## src/rtl/apo_noc_pkg.sv

```systemverilog
// Shared constants for the 5-node circulant C(5; 1, 2) router.
//   N2         packet width, bit N2-1 is the valid/emulation flag
//   VALID_BIT  index of the valid flag
//   PORT_*     input port indices as seen by the arbiter
//   PORT_W     width of a port index
package apo_noc_pkg;

   localparam int N2        = 7;
   localparam int VALID_BIT = N2 - 1;
   localparam int NUM_PORTS = 5;
   localparam int PORT_W    = 3;

   localparam logic [PORT_W-1:0] PORT_FREE = 3'd0;
   localparam logic [PORT_W-1:0] PORT_R1R  = 3'd1;
   localparam logic [PORT_W-1:0] PORT_R2R  = 3'd2;
   localparam logic [PORT_W-1:0] PORT_R1L  = 3'd3;
   localparam logic [PORT_W-1:0] PORT_R2L  = 3'd4;

   typedef enum logic {
      OUT_EMPTY = 1'b0,
      OUT_HOLD  = 1'b1
   } out_state_e;

endpackage

```

## src/rtl/apo_port_fifo.sv

```systemverilog
// DEPTH-entry synchronous FIFO for one arbiter input.
//   clk, rst_n   clock, async active-low reset (flushes the buffer)
//   i_push       write i_data; accepted when not full, or full with a pop this cycle
//   i_pop        remove the head; ignored when empty
//   i_data       write data
//   o_data       head entry (undefined while empty)
//   o_full       count == DEPTH
//   o_empty      count == 0
module apo_port_fifo
   import apo_noc_pkg::*;
#(
   parameter int W     = 7,
   parameter int DEPTH = 2
) (
   input  logic         clk,
   input  logic         rst_n,
   input  logic         i_push,
   input  logic         i_pop,
   input  logic [W-1:0] i_data,
   output logic [W-1:0] o_data,
   output logic         o_full,
   output logic         o_empty
);

   localparam int PTR_W = (DEPTH > 1) ? $clog2(DEPTH) : 1;
   localparam int CNT_W = $clog2(DEPTH + 1);

   logic [W-1:0]     r_mem [DEPTH];
   logic [PTR_W-1:0] r_wr_ptr;
   logic [PTR_W-1:0] r_rd_ptr;
   logic [CNT_W-1:0] r_cnt;
   logic             w_do_push;
   logic             w_do_pop;

   assign o_full    = (r_cnt == CNT_W'(DEPTH));
   assign o_empty   = (r_cnt == '0);
   assign o_data    = r_mem[r_rd_ptr];
   assign w_do_pop  = i_pop & ~o_empty;
   // A pop on a full buffer frees the slot being written this same edge.
   assign w_do_push = i_push & (~o_full | w_do_pop);

   function automatic logic [PTR_W-1:0] ptr_inc(input logic [PTR_W-1:0] p);
      return (p == PTR_W'(DEPTH - 1)) ? '0 : p + 1'b1;
   endfunction

   always_ff @(posedge clk) begin
      if (w_do_push) r_mem[r_wr_ptr] <= i_data;
   end

   always_ff @(posedge clk or negedge rst_n) begin
      if (!rst_n) begin
         r_wr_ptr <= '0;
         r_rd_ptr <= '0;
         r_cnt    <= '0;
      end else begin
         if (w_do_push) r_wr_ptr <= ptr_inc(r_wr_ptr);
         if (w_do_pop)  r_rd_ptr <= ptr_inc(r_rd_ptr);
         case ({w_do_push, w_do_pop})
            2'b10:   r_cnt <= r_cnt + 1'b1;
            2'b01:   r_cnt <= r_cnt - 1'b1;
            default: r_cnt <= r_cnt;
         endcase
      end
   end

endmodule

```

## src/rtl/apo_port_arbiter_5_nodes.sv

```systemverilog
// Input-side scheduler: buffers the five router inputs and hands one packet
// at a time to the routing core, round-robin, over valid/ready.
//   clk, rst_n                 clock, async active-low reset
//   in_free/r1R/r2R/r1L/r2L    input words, ports 0..4; bit N2-1 = valid
//   in_ready                   per-port buffer not full
//   out_pkt/out_port/out_valid granted packet, its source port, valid
//   out_ready                  routing core takes out_pkt this cycle
//   drop_count                 saturating count of words lost on full buffers
//   busy                       any buffer non-empty or out_valid
//
// Output stage FSM:
//   state     | meaning
//   OUT_EMPTY | output register holds nothing, out_valid=0
//   OUT_HOLD  | output register holds a packet, out_valid=1
module apo_port_arbiter_5_nodes #(
   parameter int N2     = 7,
   parameter int DEPTH  = 2,
   parameter int PORTS  = 5,
   parameter int DROP_W = 8
) (
   input  logic              clk,
   input  logic              rst_n,
   input  logic [N2-1:0]     in_free,
   input  logic [N2-1:0]     in_r1R,
   input  logic [N2-1:0]     in_r2R,
   input  logic [N2-1:0]     in_r1L,
   input  logic [N2-1:0]     in_r2L,
   output logic [PORTS-1:0]  in_ready,
   output logic [N2-1:0]     out_pkt,
   output logic [2:0]        out_port,
   output logic              out_valid,
   input  logic              out_ready,
   output logic [DROP_W-1:0] drop_count,
   output logic              busy
);

   import apo_noc_pkg::*;

   logic [N2-1:0]     w_in_pkt  [PORTS];
   logic [N2-1:0]     w_head    [PORTS];
   logic [PORTS-1:0]  w_in_vld;
   logic [PORTS-1:0]  w_full;
   logic [PORTS-1:0]  w_empty;
   logic [PORTS-1:0]  w_pop;
   logic [PORTS-1:0]  w_drop;
   logic [2:0]        w_drop_n;
   logic [DROP_W:0]   w_drop_sum;
   logic              w_load;
   logic              w_any;
   logic [PORT_W-1:0] w_grant;
   out_state_e        r_state;
   out_state_e        w_state_nxt;
   logic [N2-1:0]     r_out_pkt;
   logic [PORT_W-1:0] r_out_port;
   logic [PORT_W-1:0] r_rr_ptr;
   logic [DROP_W-1:0] r_drop;

   assign w_in_pkt[PORT_FREE] = in_free;
   assign w_in_pkt[PORT_R1R]  = in_r1R;
   assign w_in_pkt[PORT_R2R]  = in_r2R;
   assign w_in_pkt[PORT_R1L]  = in_r1L;
   assign w_in_pkt[PORT_R2L]  = in_r2L;

   for (genvar g = 0; g < PORTS; g++) begin : g_port
      assign w_in_vld[g] = w_in_pkt[g][N2-1];
      assign w_drop[g]   = w_in_vld[g] & w_full[g] & ~w_pop[g];

      apo_port_fifo #(
         .W     (N2),
         .DEPTH (DEPTH)
      ) u_fifo (
         .clk     (clk),
         .rst_n   (rst_n),
         .i_push  (w_in_vld[g]),
         .i_pop   (w_pop[g]),
         .i_data  (w_in_pkt[g]),
         .o_data  (w_head[g]),
         .o_full  (w_full[g]),
         .o_empty (w_empty[g])
      );
   end

   assign w_load = (r_state == OUT_EMPTY) | out_ready;

   // Round-robin search: walk from the farthest offset down so the nearest
   // non-empty port to r_rr_ptr is the one left standing.
   always_comb begin
      int idx;
      w_any   = 1'b0;
      w_grant = '0;
      idx     = 0;
      for (int k = PORTS - 1; k >= 0; k--) begin
         idx = (int'(r_rr_ptr) + k) % PORTS;
         if (!w_empty[idx]) begin
            w_any   = 1'b1;
            w_grant = PORT_W'(idx);
         end
      end
   end

   always_comb begin
      w_pop = '0;
      for (int i = 0; i < PORTS; i++) begin
         w_pop[i] = w_load & w_any & (w_grant == PORT_W'(i));
      end
   end

   always_comb begin
      w_drop_n = '0;
      for (int i = 0; i < PORTS; i++) begin
         w_drop_n = w_drop_n + {2'b00, w_drop[i]};
      end
   end

   assign w_drop_sum = {1'b0, r_drop} + (DROP_W + 1)'(w_drop_n);

   always_comb begin
      w_state_nxt = r_state;
      if (w_load) w_state_nxt = w_any ? OUT_HOLD : OUT_EMPTY;
   end

   always_ff @(posedge clk or negedge rst_n) begin
      if (!rst_n) begin
         r_state    <= OUT_EMPTY;
         r_out_pkt  <= '0;
         r_out_port <= '0;
         r_rr_ptr   <= '0;
         r_drop     <= '0;
      end else begin
         r_state <= w_state_nxt;
         if (w_load && w_any) begin
            r_out_pkt  <= w_head[w_grant];
            r_out_port <= w_grant;
            r_rr_ptr   <= (w_grant == PORT_W'(PORTS - 1)) ? '0 : w_grant + 1'b1;
         end
         r_drop <= w_drop_sum[DROP_W] ? '1 : w_drop_sum[DROP_W-1:0];
      end
   end

   assign in_ready   = ~w_full;
   assign out_pkt    = r_out_pkt;
   assign out_port   = r_out_port;
   assign out_valid  = (r_state == OUT_HOLD);
   assign drop_count = r_drop;
   assign busy       = out_valid | ~(&w_empty);

endmodule

```

## config.mk

```make
export PLATFORM = ihp-sg13g2
export DESIGN_NAME = apo_port_arbiter_5_nodes
export DESIGN_NICKNAME = d
export VERILOG_FILES = /design/src/rtl/apo_noc_pkg.sv /design/src/rtl/apo_port_fifo.sv /design/src/rtl/apo_port_arbiter_5_nodes.sv
export SDC_FILE = /design/constraint.sdc
export NUM_CORES = 1
export LEC_CHECK = 0
export ABC_AREA = 1
export BUFFER_PORTS_ARGS = -buffer_cell sg13g2_buf_1
export CORE_UTILIZATION = 45
export DETAILED_ROUTE_END_ITERATION = 8
export HOLD_SLACK_MARGIN = 0.08
export PLACE_DENSITY = 0.68
export SKIP_CTS_REPAIR_TIMING = 1
export SLEW_MARGIN = 10
export SYNTH_ARGS = -nofsm -noshare
export SYNTH_HDL_FRONTEND = slang
export SYNTH_SLANG_ARGS = --single-unit
```

## constraint.sdc

```tcl
create_clock -name clk -period 6.55 [get_ports clk]
set_clock_uncertainty 0.15 [all_clocks]
set_input_delay 0.9825 -clock clk [delete_from_list [all_inputs] [get_ports clk]]
set_output_delay 0.9825 -clock clk [all_outputs]
set_load 0.02 [all_outputs]
```

## ihp-sg13g2_excerpts/config.mk

```make
# From ihp-sg13g2/config.mk (excerpt)
# A value set with ?= is a default, which the design's own settings replace.
export DONT_USE_CELLS += \
sg13g2_lgcp_1 \
sg13g2_sighold \
sg13g2_slgcp_1 \
sg13g2_dfrbp_2
export MIN_ROUTING_LAYER    ?= Metal2
export MAX_ROUTING_LAYER    ?= Metal5
```

## ihp-sg13g2_excerpts/tech.lef

```lef
# From ihp-sg13g2/lef/sg13g2_tech.lef (excerpt)
LAYER Metal2
  TYPE ROUTING ;
  DIRECTION VERTICAL ;
  PITCH 0.48 ;
  WIDTH 0.20 ;
END Metal2
LAYER Metal3
  TYPE ROUTING ;
  DIRECTION HORIZONTAL ;
  PITCH 0.42 ;
  WIDTH 0.20 ;
END Metal3
LAYER Metal4
  TYPE ROUTING ;
  DIRECTION VERTICAL ;
  PITCH 0.48 ;
  WIDTH 0.20 ;
END Metal4
LAYER Metal5
  TYPE ROUTING ;
  DIRECTION HORIZONTAL ;
  PITCH 0.42 ;
  WIDTH 0.20 ;
END Metal5
# From ihp-sg13g2/lef/sg13g2_stdcell.lef (excerpt)
SITE CoreSite
  CLASS CORE ;
  SIZE 0.48 BY 3.78 ;
END CoreSite
```

## ihp-sg13g2_excerpts/setRC.tcl

```tcl
# From ihp-sg13g2/setRC.tcl (excerpt)
# kohm/um and pF/um, for estimates until the routed wires are extracted.
set_layer_rc -layer Metal2 -resistance 2.53519E-03 -capacitance 1.69121E-04
set_layer_rc -layer Metal3 -resistance 1.54329E-03 -capacitance 1.82832E-04
set_layer_rc -layer Metal4 -resistance 6.31424E-04 -capacitance 1.66454E-04
set_layer_rc -layer Metal5 -resistance 6.84051E-04 -capacitance 8.57431E-05
set_wire_rc -signal -resistance 2.07259E-03 -capacitance 1.73072E-04
set_wire_rc -clock -resistance 2.48603E-03 -capacitance 1.44812E-04
```

## ihp-sg13g2_excerpts/cells.lib

```liberty
/* Excerpt of the cell library that the flow read, with its values unchanged. Cells: for some kinds
   of gate, the type with the most instances after synthesis (run 1). Some cells of the worst setup
   path after layout (run 1) are included. Some of that path's arcs have their delay table, with
   only the index points near the path's slews and loads. Where several tables fit an arc's edges,
   the slowest sets its delay; tables that set no delay on this path are left out. Further tables
   are examples, with their first few index points only. Everything else is left out. */
/* ihp-sg13g2/lib/sg13g2_stdcell_typ_1p20V_25C.lib */
library (sg13g2_stdcell_typ_1p20V_25C) {
  delay_model : table_lookup;
  capacitive_load_unit (1,pf);
  leakage_power_unit : "1pW";
  time_unit : "1ns";
  voltage_unit : "1V";
  input_threshold_pct_fall : 50;
  input_threshold_pct_rise : 50;
  nom_temperature : 25;
  nom_voltage : 1.2;
  output_threshold_pct_fall : 50;
  output_threshold_pct_rise : 50;
  slew_lower_threshold_pct_fall : 20;
  slew_lower_threshold_pct_rise : 20;
  slew_upper_threshold_pct_fall : 80;
  slew_upper_threshold_pct_rise : 80;
  operating_conditions (sg13g2_stdcell_typ_1p20V_25C) {
    process : 1;
    temperature : 25;
    voltage : 1.2;
  }
  power_lut_template (POWER_7x7ds1) {
    variable_1 : input_transition_time;
    variable_2 : total_output_net_capacitance;
  }
  lu_table_template (TIMING_DELAY_7x7ds1) {
    variable_1 : input_net_transition;
    variable_2 : total_output_net_capacitance;
  }
  power_lut_template (passive_POWER_7x1ds1) {
    variable_1 : input_transition_time;
  }
  cell (sg13g2_a21oi_1) {
    area : 9.072;
    cell_leakage_power : 114.477;
    pin (Y) {
      direction : "output";
      function : "!((A1*A2)+B1)";
      timing () {
        related_pin : "A1";
        timing_sense : negative_unate;
        timing_type : combinational;
        cell_rise (TIMING_DELAY_7x7ds1) {
          index_1 ("0.0186, 0.0966, 0.174");
          index_2 ("0.001, 0.0234");
          values ( \
            "0.0469102, 0.178703", \
            "0.0726478, 0.211162", \
            "0.0867366, 0.238452" \
          );
        }
      }
    }
    pin (A1) {
      direction : "input";
      capacitance : 0.00301392;
      rise_capacitance : 0.00298592;
      fall_capacitance : 0.00304192;
    }
    pin (A2) {
      direction : "input";
      capacitance : 0.00304949;
      rise_capacitance : 0.00309582;
      fall_capacitance : 0.00300316;
    }
    pin (B1) {
      direction : "input";
      capacitance : 0.00287829;
      rise_capacitance : 0.0029488;
      fall_capacitance : 0.00280779;
    }
  }
  cell (sg13g2_dfrbpq_1) {
    area : 48.9888;
    cell_leakage_power : 510.516;
    pin (Q) {
      direction : "output";
      function : "IQ";
    }
    pin (CLK) {
      direction : "input";
      capacitance : 0.00276968;
      rise_capacitance : 0.00296935;
      fall_capacitance : 0.00253673;
      internal_power () {
        rise_power (passive_POWER_7x1ds1) {
          index_1 ("0.0186, 0.0966");
          values ( \
            "0.0110468, 0.0106605" \
          );
        }
      }
    }
    pin (D) {
      direction : "input";
      capacitance : 0.00141962;
      rise_capacitance : 0.00140953;
      fall_capacitance : 0.00142972;
    }
    pin (RESET_B) {
      direction : "input";
      capacitance : 0.00508666;
      rise_capacitance : 0.00509659;
      fall_capacitance : 0.00507838;
    }
    ff (IQ,IQN) {
      clear : "RESET_B'";
      clocked_on : "CLK";
      next_state : "D";
    }
  }
  cell (sg13g2_inv_1) {
    area : 5.4432;
    cell_leakage_power : 63.0032;
    pin (Y) {
      direction : "output";
      function : "!(A)";
      timing () {
        related_pin : "A";
        timing_sense : negative_unate;
        timing_type : combinational;
        cell_rise (TIMING_DELAY_7x7ds1) {
          index_1 ("0.0186, 0.0966");
          index_2 ("0.001, 0.0234");
          values ( \
            "0.0205647, 0.0848969", \
            "0.0398334, 0.127379" \
          );
        }
      }
    }
    pin (A) {
      direction : "input";
      capacitance : 0.00286745;
      rise_capacitance : 0.0029192;
      fall_capacitance : 0.00281571;
    }
  }
  cell (sg13g2_nand2_1) {
    area : 7.2576;
    cell_leakage_power : 81.2456;
    pin (Y) {
      direction : "output";
      function : "!(A*B)";
      internal_power () {
        related_pin : "B";
        rise_power (POWER_7x7ds1) {
          index_1 ("0.0186, 0.0966, 0.174");
          index_2 ("0.001, 0.0234, 0.039");
          values ( \
            "0.00191815, 0.00206323, 0.00203896", \
            "0.00176814, 0.00192937, 0.00193448", \
            "0.00188254, 0.00186873, 0.00190522" \
          );
        }
      }
    }
    pin (A) {
      direction : "input";
      capacitance : 0.00288593;
      rise_capacitance : 0.00292764;
      fall_capacitance : 0.00284422;
    }
    pin (B) {
      direction : "input";
      capacitance : 0.00297812;
      rise_capacitance : 0.00309603;
      fall_capacitance : 0.0028602;
    }
  }
  cell (sg13g2_nand2_2) {
    area : 10.8864;
    pin (Y) {
      direction : "output";
      function : "!(A*B)";
      timing () {
        related_pin : "B";
        timing_sense : negative_unate;
        timing_type : combinational;
        cell_rise (TIMING_DELAY_7x7ds1) {
          index_1 ("0.0186, 0.0966, 0.174");
          index_2 ("0.001, 0.0468, 0.078");
          values ( \
            "0.0246127, 0.0903247, 0.133784", \
            "0.0487727, 0.133504, 0.17829", \
            "0.0611994, 0.168046, 0.21761" \
          );
        }
      }
    }
    pin (A) {
      direction : "input";
      capacitance : 0.00559162;
      rise_capacitance : 0.00568422;
      fall_capacitance : 0.00549903;
    }
    pin (B) {
      direction : "input";
      capacitance : 0.00571313;
      rise_capacitance : 0.00595231;
      fall_capacitance : 0.00547395;
    }
  }
  cell (sg13g2_nor2_2) {
    area : 10.8864;
    pin (Y) {
      direction : "output";
      function : "!(A+B)";
      timing () {
        related_pin : "B";
        timing_sense : negative_unate;
        timing_type : combinational;
        cell_rise (TIMING_DELAY_7x7ds1) {
          index_1 ("0.0966, 0.174");
          index_2 ("0.001, 0.0234, 0.039");
          values ( \
            "0.0515849, 0.133242, 0.179925", \
            "0.062146, 0.161613, 0.212425" \
          );
        }
      }
    }
    pin (A) {
      direction : "input";
      capacitance : 0.00580332;
      rise_capacitance : 0.0057576;
      fall_capacitance : 0.00584904;
    }
    pin (B) {
      direction : "input";
      capacitance : 0.00560432;
      rise_capacitance : 0.00575112;
      fall_capacitance : 0.00545751;
    }
  }
  cell (sg13g2_o21ai_1) {
    area : 9.072;
    cell_leakage_power : 126.64;
    pin (Y) {
      direction : "output";
      function : "!((A1+A2)*B1)";
      timing () {
        related_pin : "B1";
        timing_sense : negative_unate;
        timing_type : combinational;
        when : "(!A1 * A2)";
        cell_rise (TIMING_DELAY_7x7ds1) {
          index_1 ("0.0186, 0.0966");
          index_2 ("0.001, 0.0234");
          values ( \
            "0.0262113, 0.103863", \
            "0.049992, 0.147256" \
          );
        }
      }
    }
    pin (A1) {
      direction : "input";
      capacitance : 0.00337155;
      rise_capacitance : 0.00346418;
      fall_capacitance : 0.00327892;
    }
    pin (A2) {
      direction : "input";
      capacitance : 0.0033406;
      rise_capacitance : 0.00352754;
      fall_capacitance : 0.00315366;
    }
    pin (B1) {
      direction : "input";
      capacitance : 0.00320963;
      rise_capacitance : 0.00329962;
      fall_capacitance : 0.00311964;
    }
  }
  cell (sg13g2_xnor2_1) {
    area : 14.5152;
    pin (Y) {
      direction : "output";
      function : "!(A^B)";
      timing () {
        related_pin : "B";
        timing_sense : non_unate;
        timing_type : combinational;
        cell_rise (TIMING_DELAY_7x7ds1) {
          index_1 ("0.0966, 0.174");
          index_2 ("0.001, 0.0234, 0.039, 0.0648");
          values ( \
            "0.0754391, 0.216223, 0.306536, 0.455278", \
            "0.0931871, 0.250497, 0.341779, 0.490536" \
          );
        }
      }
    }
    pin (A) {
      direction : "input";
      capacitance : 0.00562179;
      rise_capacitance : 0.00565498;
      fall_capacitance : 0.0055886;
    }
    pin (B) {
      direction : "input";
      capacitance : 0.00508831;
      rise_capacitance : 0.00510961;
      fall_capacitance : 0.00506701;
    }
  }
}
```

==> Cells and area after synthesis (run 1), for the excerpt's cell types <==
{ "synth_cells_by_type": {"columns": ["cell_type", "n", "total_area_um2"], "rows": [
  ["nand2_1", 160, 1161.2],
  ["dfrbpq_1", 112, 5486.7],
  ["o21ai_1", 97, 880.0],
  ["inv_1", 82, 446.3],
  ["a21oi_1", 34, 308.4],
  ["xnor2_1", 21, 304.8],
  ["nand2_2", 15, 163.3],
  ["nor2_2", 7, 76.2],
  ["types not in the excerpt (23)", 182, 1877.6],
  ["all cells", 710, 10704.7]
]} }

==> Worst setup path after layout (run 1), arc by arc <==
Extracted parasitics: loads include the wires, and delays are computed at the effective capacitance, not at the whole load.
{ "layout_launch": {"path_kind": "register -> register", "launch_clock_arrival_ns": 0.3000} }
{ "layout_arcs": {"columns": ["cell_type", "arc", "edges", "input_wire_delay_ns", "input_transition_ns", "fanout", "load_pF", "cell_delay_ns", "t_out_ns"], "rows": [
  ["dfrbpq_1", "CLK to Q", "rise to rise", 0.0000, 0.0294, 8, 0.0379, 0.2670, 0.5670],
  ["xnor2_1", "B to Y", "rise to rise", 0.0003, 0.1588, 6, 0.0276, 0.2683, 0.8356],
  ["nand2_2", "A to Y", "rise to fall", 0.0004, 0.2559, 3, 0.0155, 0.1214, 0.9574],
  ["nand2_2", "A to Y", "fall to rise", 0.0002, 0.0920, 2, 0.0111, 0.0575, 1.0151],
  ["inv_1", "A to Y", "rise to fall", 0.0001, 0.0447, 1, 0.0063, 0.0410, 1.0562],
  ["nand2_2", "B to Y", "fall to rise", 0.0001, 0.0296, 2, 0.0080, 0.0385, 1.0947],
  ["nand3_1", "A to Y", "rise to fall", 0.0000, 0.0366, 3, 0.0139, 0.1298, 1.2245],
  ["a21oi_1", "A1 to Y", "fall to rise", 0.0001, 0.1375, 1, 0.0052, 0.1074, 1.3320],
  ["nand2_1", "A to Y", "rise to fall", 0.0000, 0.0726, 1, 0.0036, 0.0581, 1.3901],
  ["nand2_1", "B to Y", "fall to rise", 0.0000, 0.0416, 1, 0.0057, 0.0484, 1.4385],
  ["nand2_1", "B to Y", "rise to fall", 0.0001, 0.0393, 1, 0.0032, 0.0512, 1.4898],
  ["nand2_1", "A to Y", "fall to rise", 0.0000, 0.0387, 1, 0.0092, 0.0535, 1.5433],
  ["[... 6 more ...]", null, null, null, null, null, null, null, null],
  ["inv_1", "A to Y", "fall to rise", 0.0000, 0.0312, 3, 0.0142, 0.0638, 2.2878],
  ["nand3_1", "C to Y", "rise to fall", 0.0001, 0.0655, 1, 0.0035, 0.0880, 2.3758],
  ["a21oi_1", "A1 to Y", "fall to rise", 0.0000, 0.0622, 2, 0.0095, 0.1124, 2.4882],
  ["xnor2_1", "B to Y", "rise to rise", 0.0001, 0.1045, 2, 0.0094, 0.1305, 2.6189],
  ["nand2_1", "A to Y", "rise to fall", 0.0001, 0.1129, 1, 0.0058, 0.0810, 2.7000],
  ["nand2_2", "A to Y", "fall to rise", 0.0000, 0.0592, 2, 0.0120, 0.0490, 2.7490],
  ["nand2_2", "A to Y", "rise to fall", 0.0001, 0.0445, 1, 0.0059, 0.0463, 2.7954],
  ["nand2_2", "A to Y", "fall to rise", 0.0000, 0.0422, 4, 0.0174, 0.0523, 2.8477],
  ["nand3_1", "A to Y", "rise to fall", 0.0002, 0.0532, 3, 0.0132, 0.1320, 2.9799],
  ["nor2_2", "B to Y", "fall to rise", 0.0001, 0.1334, 2, 0.0113, 0.0980, 3.0780],
  ["nand2b_2", "B to Y", "rise to fall", 0.0000, 0.0797, 5, 0.0178, 0.0870, 3.1651],
  ["o21ai_1", "B1 to Y", "fall to rise", 0.0001, 0.0719, 1, 0.0016, 0.0449, 3.2102]
]} }
{ "layout_capture": {"t_arrival_ns": 3.2102, "t_required_ns": 6.5765, "setup_slack_ns": 3.3663} }

==> results of run 1 <==
-- layout by cell type (no fill, tap or decap), types with 5 or more instances in the layout --
master    instances
a21oi_1          34
a221oi_1          7
a22oi_1           7
buf_1            89
buf_16           16
dfrbpq_1        112
inv_1            82
inv_2             5
mux2_1           12
nand2_1         160
nand2_2          15
nand2b_1         39
nand3_1          23
nor2_1           29
nor2_2            7
nor2b_1           6
o21ai_1          97
tiehi            70
xnor2_1          21
xor2_1            7
-- logic make-up (layout without fill, tap and decap cells) --
family	after synthesis	count (layout)	share of synthesized area (%)
flip-flops	112	112	51.3
buffers and inverters	116	196	7.42
multiplexers	12	12	2.03
other	1	70	0.0678
XOR/XNOR	28	28	3.80
AO/OA/AOI/OAI	146	146	12.9
AND/OR/NAND/NOR	295	295	22.5
-- metrics by stage --
| step | utilization, % | setup WS (ps) | instance area (µm²) |
|---|---|---|---|
| after floorplan | - | 3740 | 11200 |
| after global placement | 49.8 | 3390 | 11600 |
| after detailed placement | 49.8 | 3390 | 11600 |
| after CTS | 53.1 | 3370 | 12300 |
| after global routing | 53.1 | 2980 | 12300 |
| final | 53.1 | 3370 | 12300 |
-- layout make-up --
| type | count | area [µm²] | share of cell area [%] |
|---|---|---|---|
| Tie cell | 70 | 508 | 4.12 |
| Sequential cell | 112 | 5490 | 44.5 |
| Timing Repair Buffer | 89 | 646 | 5.24 |
| Clock buffer | 17 | 749 | 6.08 |
| Multi-Input combinational cell | 481 | 4420 | 35.8 |
| Inverter | 90 | 515 | 4.18 |
-- worst max path at each step --
stage | from | to | slack [ps] | cells past startpoint
final | r_rr_ptr[2] | drop_count[0] | 3370 | 29
after global routing | r_rr_ptr[2] | drop_count[0] | 2980 | 29
after CTS | r_rr_ptr[2] | drop_count[0] | 3370 | 28
after detailed placement | r_rr_ptr[0] | drop_count[0] | 3390 | 28
after global placement | r_rr_ptr[1] | drop_count[0] | 3390 | 28
after floorplan | out_ready | drop_count[0] | 3740 | 24
-- layer usage --
metal	share of wire [%]	routed length [µm]	vias up	GRT usage, %
Metal1	-	-	2587	-
Metal2	55	9720	2030	17.7
Metal3	43	7730	46	10.9
Metal4	2.1	376	0	0
Metal5	0	0	-	0
-- state kept, by name (all words and copies together), names as in the netlist --
name	count
r_rr_ptr	3
out_pkt	7
g_port.u_fifo.r_mem	70
out_port	3
drop_count	8
g_port.u_fifo.r_cnt	10
g_port.u_fifo.r_wr_ptr	5
out_valid	1
g_port.u_fifo.r_rd_ptr	5
-- worst max-delay path, delay by kind of cell (launching register included) --
kind / cells / cell delay (ps)
buf+inv: 3 / 270
xor+xnor: 2 / 400
simple gates: 21 / 1720
compound gates: 3 / 260
flops: 1 / 270
==> results_tabular.tex, run 1 <==
\begin{tabular}{lr}
\hline
Metric & Value \\
\hline
\multicolumn{2}{l}{\textbf{Outcome}} \\
\quad Result of the run & finished, violations left \\
\quad Violated checks & fanout limit \\
\multicolumn{2}{l}{\textbf{Die}} \\
\quad Cell row count & 40 \\
\quad Die extent in y & around 190 µm \\
\quad Die Span X & between 150 and 200 µm \\
\quad Area enclosed by the die boundary & 35800 µm² \\
\quad Count of boundary I/O pins & between 60 and 70 \\
\quad Initial core utilization & $\sim$46\% \\
\quad Well tap count & 0 \\
\quad Placeable core region & $\sim$23000 µm² \\
\multicolumn{2}{l}{\textbf{Synth}} \\
\quad Top\_reg\_cell synth & dfrbpq\_1 \\
\quad Area leader, netlist & dfrbpq\_1 \\
\quad Total of flip-flops plus latches after synthesis & roughly 110 \\
\quad Mean instance size in the synthesized netlist & around 15 µm² \\
\quad Most common cell in the netlist & nand2\_1 \\
\quad Netlist area before placement & $\sim$11000 µm² \\
\quad Synthesized netlist cell count & between 700 and 800 \\
\quad Count of cell types in the netlist & 31 \\
\quad Top cells by area, synth & dfrbpq\_1 (51\%), nand2\_1 (11\%), o21ai\_1 (8.2\%), inv\_1 (4.2\%), nand2b\_1 (3.3\%) \\
\quad Proportion of synthesized chip area in sequential cells & about half \\
\quad Fraction of synthesized cell area taken by the top area cell type & roughly 51\% \\
\quad Synthesis warning total & 1 \\
\quad Synth top cells by count & nand2\_1 (160), dfrbpq\_1 (112), o21ai\_1 (97), inv\_1 (82), nand2b\_1 (39) \\
\multicolumn{2}{l}{\textbf{Drt}} \\
\quad Iteration count of the initial detailed-routing pass & 4 \\
\quad Remaining DRCs & 0 \\
\quad Antenna viol nets, final & 0 \\
\quad Final WL & around 18000 µm \\
\quad Detailed-route wire length per cell & between 20 and 25 µm \\
\quad Number of vias per cell after detailed routing & roughly 5.4 \\
\quad Vias post-DR & approximately 4700 \\
\quad Iteration-0 DRC count of the detailed router & $\sim$190 \\
\multicolumn{2}{l}{\textbf{Critical path}} \\
\quad Kind of start point of the critical path & register \\
\quad Max FO, Critical Path & 8 \\
\quad Startpoint of the lowest-slack register-to-register path & r\_rr\_ptr[2] \\
\quad Critical path required time & approximately 6600 ps \\
\quad Dominant cell type by count on the critical path & nand2\_2 \\
\quad Slowest library cell on the worst path & dfrbpq\_1 \\
\quad Depth of the worst register-to-register path & 29 \\
\quad Worst r2r dst & drop\_count[0] \\
\quad Crit path capture type & register \\
\quad Delay contributed by the slowest stage of the critical path & 270 ps \\
\quad Critical setup path kind & register to register \\
\quad Arr. time, crit path & 3210 ps \\
\quad Reg-to-reg slack, setup & between 3000 and 4000 ps \\
\multicolumn{2}{l}{\textbf{Placement}} \\
\quad Cell total after placement & roughly 840 \\
\quad Placer Congestion & 0.502 \\
\quad Half-perimeter wire length of the detailed placement result & approximately 14000 µm \\
\quad Count of input and output buffers & between 60 and 70 \\
\multicolumn{2}{l}{\textbf{Timing}} \\
\quad Tightest hold margin & between 100 and 150 ps \\
\quad RSZ-0062 raised after global routing & false \\
\quad Number of endpoints failing setup at the final stage & 0 \\
\quad Pins over their fanout limit & 1 \\
\quad Fin crit share & between 40\% and 50\% \\
\quad Upper clock frequency limit & 314 MHz \\
\quad Final TNS setup & 0 ps \\
\quad Slew Limit Fails & 0 \\
\quad Transition time of the tightest slew-check pin & approximately 270 ps \\
\quad Min cycle time layout & roughly 3200 ps \\
\quad Final-report hold violation count & 0 \\
\quad Max-Slew Margin vs Limit & around 89\% \\
\multicolumn{2}{l}{\textbf{Global routing}} \\
\quad Antenna violations before repair & 0 \\
\quad Wire length of the first global-routing pass & around 29000 µm \\
\quad Total global routing track utilization & 6.97\% \\
\quad Pin count of the biggest net entering global routing & 17 \\
\quad Total global routing overflow & 0 \\
\quad Vias in the first global route & around 4800 \\
\multicolumn{2}{l}{\textbf{Clock tree}} \\
\quad Htree depth & 4 \\
\quad Root buffer cell & buf\_8 \\
\quad \# clock sinks & around 110 \\
\quad CTS tree & built \\
\quad Clock buffers created by TritonCTS & 17 \\
\quad CTS clock-pin slew for the worst setup and hold paths & 30 ps \\
\quad Clock insertion delay at the later pin of the skew report & approximately 300 ps \\
\quad Clk buf depth & 2 \\
\multicolumn{2}{l}{\textbf{Final layout}} \\
\quad Nets & $\sim$900 \\
\quad Number of non-filler instances in the completed layout & 859 \\
\quad Layout cell share with drive strength beyond 1 & slightly above 6\% \\
\quad Antenna cell count & 0 \\
\quad Area growth from synthesis to layout & 15.1\% \\
\quad Number of filler instances in the final layout & 1328 \\
\multicolumn{2}{l}{\textbf{Worst hold path}} \\
\quad Worst hold path class & register to register \\
\quad Start point of the worst hold path & g\_port[2].u\_fifo.r\_rd\_ptr \\
\quad Sink of the worst hold path & g\_port[2].u\_fifo.r\_rd\_ptr \\
\quad Count of cells along the worst hold path & 1 \\
\multicolumn{2}{l}{\textbf{Run}} \\
\quad \# Max-Cap Violations & 0 \\
\hline
\end{tabular}
Power of run 1 is not shown: default switching activity piles up to over one toggle a cycle in this logic, so the estimate is an artifact.
==> run 2, diff against run 1 <==
Settings changed: PLACE_DENSITY 0.68 to 0.71.
Clock period 6.55 ns to 2.9 ns, I/O delays scaled along.
==> run 2 against run 1 <==
  * First-iteration DRC count up 38%
  * Critical endpoint unchanged
  * Critical path depth up 2
  * Non-clock buffer count up 46
  * Die area unchanged
  * Core utilization up 2.1 points
  * Global-route usage up 0.14 points
  * The flow still finishes with violations (fanout limit)
  * Routed wire length up 4.8%
  * Via count up 4.7%
  * Sequential cell count unchanged
  * Maximum frequency up 10%
  * Final cell count up 5.4%
==> results_tabular.tex, run 2 (synthesized netlist as in run 1, its figures left out) <==
\begin{tabular}{lr}
\hline
Metric & Value \\
\hline
\multicolumn{2}{l}{\textbf{Timing}} \\
\quad Pins over their fanout limit & 1 \\
\quad Fin crit share & 99.7\% \\
\quad Upper clock frequency limit & between 300 and 400 MHz \\
\quad Transition time of the tightest slew-check pin & 258 ps \\
\quad Final TNS setup & 0 ps \\
\quad Slew Limit Fails & 0 \\
\quad RSZ-0062 raised after global routing & true \\
\quad Number of endpoints failing setup at the final stage & 0 \\
\quad Max-Slew Margin vs Limit & between 80 and 90\% \\
\quad Min cycle time layout & about 2900 ps \\
\quad Final-report hold violation count & 0 \\
\quad Setup ws final & 9.87 ps \\
\multicolumn{2}{l}{\textbf{Critical path}} \\
\quad Arr. time, crit path & around 2900 ps \\
\quad Kind of start point of the critical path & register \\
\quad Max FO, Critical Path & 6 \\
\quad Critical setup path kind & register to register \\
\quad Slowest library cell on the worst path & dfrbpq\_2 \\
\quad Delay contributed by the slowest stage of the critical path & $\sim$210 ps \\
\quad Dominant cell type by count on the critical path & nand2\_2 \\
\quad Critical path required time & roughly 2900 ps \\
\quad Crit path capture type & register \\
\quad Depth of the worst register-to-register path & 31 \\
\multicolumn{2}{l}{\textbf{Die}} \\
\quad Initial core utilization & between 40\% and 50\% \\
\quad Well tap count & 0 \\
\quad Placeable core region & about 23000 µm² \\
\quad Die extent in y & about 190 µm \\
\quad Die Span X & $\sim$190 µm \\
\quad Cell row count & 40 \\
\quad Count of boundary I/O pins & 63 \\
\quad Area enclosed by the die boundary & approximately 36000 µm² \\
\multicolumn{2}{l}{\textbf{Placement}} \\
\quad Worst slack, placed & -80.6 ps \\
\quad Placer Congestion & about 0.49 \\
\quad Count of input and output buffers & slightly above 60 \\
\quad Placed cell areas & approximately 12000 µm² \\
\quad Half-perimeter wire length of the detailed placement result & 14700 µm \\
\multicolumn{2}{l}{\textbf{Clock tree}} \\
\quad Clock insertion delay at the later pin of the skew report & approximately 300 ps \\
\quad Htree depth & 4 \\
\quad Clock buffers created by TritonCTS & 17 \\
\quad Root buffer cell & buf\_8 \\
\quad CTS clock-pin slew for the worst setup and hold paths & roughly 30 ps \\
\quad CTS tree & built \\
\quad Clk buf depth & 2 \\
\quad \# clock sinks & $\sim$110 \\
\multicolumn{2}{l}{\textbf{Drt}} \\
\quad Number of vias per cell after detailed routing & about 5.4 \\
\quad Vias post-DR & between 4000 and 5000 \\
\quad Iteration-0 DRC count of the detailed router & about 260 \\
\quad Antenna viol nets, final & 0 \\
\quad Iteration count of the initial detailed-routing pass & 4 \\
\quad Detailed-route wire length per cell & just over 20 µm \\
\quad Final WL & approximately 19000 µm \\
\quad Remaining DRCs & 0 \\
\multicolumn{2}{l}{\textbf{Global routing}} \\
\quad Total global routing track utilization & slightly above 7\% \\
\quad Wire length of the first global-routing pass & 29500 µm \\
\quad Total global routing overflow & 0 \\
\quad Pin count of the biggest net entering global routing & 17 \\
\quad Antenna violations before repair & 0 \\
\quad Vias in the first global route & 4998 \\
\multicolumn{2}{l}{\textbf{Final layout}} \\
\quad Layout cell share with drive strength beyond 1 & between 10\% and 20\% \\
\quad Fraction of the core area covered by cells at the end of the flow & 55.2\% \\
\quad Largest register FFs & 70 \\
\quad Area growth from synthesis to layout & 19.7\% \\
\quad Most common cell after layout, fill and taps aside & nand2\_1 \\
\quad Top reg by flops & g\_port.u\_fifo.r\_mem \\
\quad Antenna cell count & 0 \\
\quad Leading cell types in the layout, fill and taps excluded & nand2\_1 (147), buf\_1 (125), dfrbpq\_1 (109), o21ai\_1 (97), inv\_1 (81) \\
\quad Nets & 945 \\
\quad Area of all placed cells without fillers & between 10000 and 15000 µm² \\
\multicolumn{2}{l}{\textbf{Outcome}} \\
\quad Violated checks & fanout limit \\
\quad Result of the run & finished, violations left \\
\multicolumn{2}{l}{\textbf{Worst hold path}} \\
\quad Worst hold path class & register to register \\
\quad Count of cells along the worst hold path & 1 \\
\multicolumn{2}{l}{\textbf{Run}} \\
\quad \# Max-Cap Violations & 0 \\
\hline
\end{tabular}
==> run 2: worst paths after layout <==
check,from,to,slack [ps]
min reg2reg,g_port[1].u_fifo.r_mem[0][6],g_port[1].u_fifo.r_mem[0][6],130
max,r_rr_ptr[0],drop_count[0],10
min,g_port[1].u_fifo.r_mem[0][6],g_port[1].u_fifo.r_mem[0][6],130
max reg2reg,r_rr_ptr[0],drop_count[0],10
max in group asynchronous,rst_n,out_port[0],1780
min in group asynchronous,rst_n,g_port[4].u_fifo.r_cnt[0],260
==> run 2: critical path: cells and delay by family (launching register included) <==
family                    cells  cell delay, ps
xor gates and xnor gates      2             230
DFF                           1             210
AOI/OAI and AO/OA             2             130
and+or+nand+nor              22            1620
buffers and inverters         5             420
==> run 2: per-stage QoR <==
stage               std cells  hold WS (ps)
floorplan                 779           113
global placement          861           123
detailed placement        861           126
CTS                       878           136
global route              905           145
finish                    905           134
==> run 2: layer usage <==
layer	wire (µm)	global-route usage, %	up-vias
Metal1	-	-	2684
Metal2	10000	17.6	2100
Metal3	7880	11.3	96
Metal4	746	0.162	3
Metal5	46	0	-
==> run 2: layout make-up <==
cell class | count | area, µm²
timing repair buffer | 135 | 1000
sequential | 112 | 5490
fill | 1327 | 10400
inverter | 90 | 521
tie | 70 | 508
clock buffer | 17 | 749
multi-input combinational | 481 | 4540
Power of run 2 is left out for the same reason.
==> run 3, diff against run 2 <==
Settings changed: CORE_UTILIZATION 45 to 46, PLACE_DENSITY 0.71 to 0.72.
==> run 3 against run 2 <==
  * Non-clock buffer count decreased by 13
  * Worst setup slack gained 29 ps
  * Cell area is 1.1% lower
  * The run still ends with fanout limit unresolved
  * Final cell count shrank 1.4%
==> results_tabular.tex, run 3 (synthesized netlist as in run 1, its figures left out) <==
\begin{tabular}{lr}
\hline
Metric & Value \\
\hline
\multicolumn{2}{l}{\textbf{Placement}} \\
\quad Half-perimeter wire length of the detailed placement result & about 15000 µm \\
\quad Placer Congestion & roughly 0.48 \\
\quad Count of input and output buffers & slightly above 60 \\
\quad Worst slack, placed & -97.6 ps \\
\multicolumn{2}{l}{\textbf{Final layout}} \\
\quad Layout cell share with drive strength beyond 1 & 8.74\% \\
\quad Nets & 932 \\
\quad Most common cell after layout, fill and taps aside & nand2\_1 \\
\quad Antenna cell count & 0 \\
\quad Fraction of the core area covered by cells at the end of the flow & about 56\% \\
\quad Leading cell types in the layout, fill and taps excluded & nand2\_1 (153), buf\_1 (114), dfrbpq\_1 (109), o21ai\_1 (97), inv\_1 (80) \\
\quad Largest register FFs & 70 \\
\quad Area growth from synthesis to layout & 18.3\% \\
\quad Top reg by flops & g\_port.u\_fifo.r\_mem \\
\multicolumn{2}{l}{\textbf{Global routing}} \\
\quad Vias in the first global route & 4930 \\
\quad Total global routing track utilization & $\sim$7.1\% \\
\quad Total global routing overflow & 0 \\
\quad Wire length of the first global-routing pass & 29500 µm \\
\quad Antenna violations before repair & 0 \\
\quad Pin count of the biggest net entering global routing & 17 \\
\multicolumn{2}{l}{\textbf{Critical path}} \\
\quad Arr. time, crit path & 2880 ps \\
\quad Critical path required time & 2920 ps \\
\quad Slowest library cell on the worst path & dfrbpq\_2 \\
\quad Dominant cell type by count on the critical path & nand2\_2 \\
\quad Max FO, Critical Path & 7 \\
\quad Crit path capture type & register \\
\quad Kind of start point of the critical path & register \\
\quad Delay contributed by the slowest stage of the critical path & between 200 and 250 ps \\
\quad Critical setup path kind & register to register \\
\multicolumn{2}{l}{\textbf{Outcome}} \\
\quad Violated checks & fanout limit \\
\quad Result of the run & finished, violations left \\
\multicolumn{2}{l}{\textbf{Die}} \\
\quad Initial core utilization & a little under half \\
\quad Count of boundary I/O pins & 63 \\
\quad Cell row count & 39 \\
\quad Die extent in y & 188 µm \\
\quad Area enclosed by the die boundary & roughly 35000 µm² \\
\quad Placeable core region & approximately 22000 µm² \\
\quad Well tap count & 0 \\
\quad Die Span X & 188 µm \\
\multicolumn{2}{l}{\textbf{Timing}} \\
\quad Fin crit share & approximately 99\% \\
\quad Tightest hold margin & approximately 130 ps \\
\quad Max-Slew Margin vs Limit & between 80 and 90\% \\
\quad Final-report hold violation count & 0 \\
\quad Final TNS setup & 0 ps \\
\quad Slew Limit Fails & 0 \\
\quad RSZ-0062 raised after global routing & true \\
\quad Min cycle time layout & 2860 ps \\
\quad Upper clock frequency limit & between 300 and 400 MHz \\
\quad Transition time of the tightest slew-check pin & roughly 270 ps \\
\quad Number of endpoints failing setup at the final stage & 0 \\
\quad Setup ws final & a little under 40 ps \\
\quad Pins over their fanout limit & 1 \\
\multicolumn{2}{l}{\textbf{Clock tree}} \\
\quad Clk buf depth & 2 \\
\quad CTS clock-pin slew for the worst setup and hold paths & about 30 ps \\
\quad Clock buffers created by TritonCTS & 17 \\
\quad Htree depth & 4 \\
\quad CTS tree & built \\
\quad Clock insertion delay at the later pin of the skew report & about 300 ps \\
\quad \# clock sinks & between 100 and 150 \\
\quad Root buffer cell & buf\_8 \\
\multicolumn{2}{l}{\textbf{Drt}} \\
\quad Iteration-0 DRC count of the detailed router & 239 \\
\quad Remaining DRCs & 0 \\
\quad Vias post-DR & around 4800 \\
\quad Antenna viol nets, final & 0 \\
\quad Iteration count of the initial detailed-routing pass & 4 \\
\quad Number of vias per cell after detailed routing & roughly 5.3 \\
\quad Detailed-route wire length per cell & between 20 and 25 µm \\
\quad Final WL & between 15000 and 20000 µm \\
\multicolumn{2}{l}{\textbf{Worst hold path}} \\
\quad Worst hold path class & register to register \\
\multicolumn{2}{l}{\textbf{Run}} \\
\quad \# Max-Cap Violations & 0 \\
\hline
\end{tabular}
==> run 3: changes by cell type in the layout (fill, tap and decap cells not counted), sizes merged <==
cell / change
buf: -13
==> run 3: metrics by stage <==
| stage | instances | area (µm²) |
|---|---|---|
| final | 892 | 12700 |
| after global routing | 892 | 12700 |
| after CTS | 876 | 12500 |
| after detailed placement | 859 | 11700 |
| after global placement | 859 | 11700 |
| after floorplan | 779 | 11200 |
==> run 3: layer usage <==
| layer | global-route usage [%] | vias up | wire [µm] | part of all wire, % |
|---|---|---|---|---|
| Metal3 | 11.2 | 52 | 7890 | 43 |
| Metal4 | 0 | 0 | 464 | 2.5 |
| Metal1 | - | 2647 | - | - |
| Metal2 | 18.1 | 2063 | 10100 | 55 |
| Metal5 | 0 | - | 0 | 0 |
==> run 3: layout make-up <==
cell class	instances	area (µm²)
fill	1302	9760
tie	70	508
clock buffer	17	749
timing repair buffer	122	925
inverter	90	523
sequential	112	5490
multi-input combinational	481	4470
==> run 3: path summary, 6_finish.rpt <==
kind,start,endpoint,slack [ps],cells after the start
max,r_rr_ptr[0],drop_count[0],40,31
min,g_port[2].u_fifo.r_rd_ptr,g_port[2].u_fifo.r_rd_ptr,130,1
max reg2reg,r_rr_ptr[0],drop_count[0],40,31
min reg2reg,g_port[2].u_fifo.r_rd_ptr,g_port[2].u_fifo.r_rd_ptr,130,1
max in group asynchronous,rst_n,g_port[1].u_fifo.r_rd_ptr,1870,3
min in group asynchronous,rst_n,drop_count[5],410,2
==> run 3: critical path: cells and delay by family, from the launching register on <==
family	cells	cell delay [ps]
DFF	1	230
and+or+nand+nor	24	1610
xor gates and xnor gates	2	360
buffers and inverters	3	240
AOI/OAI and AO/OA	2	150
Power of run 3 is left out for the same reason.
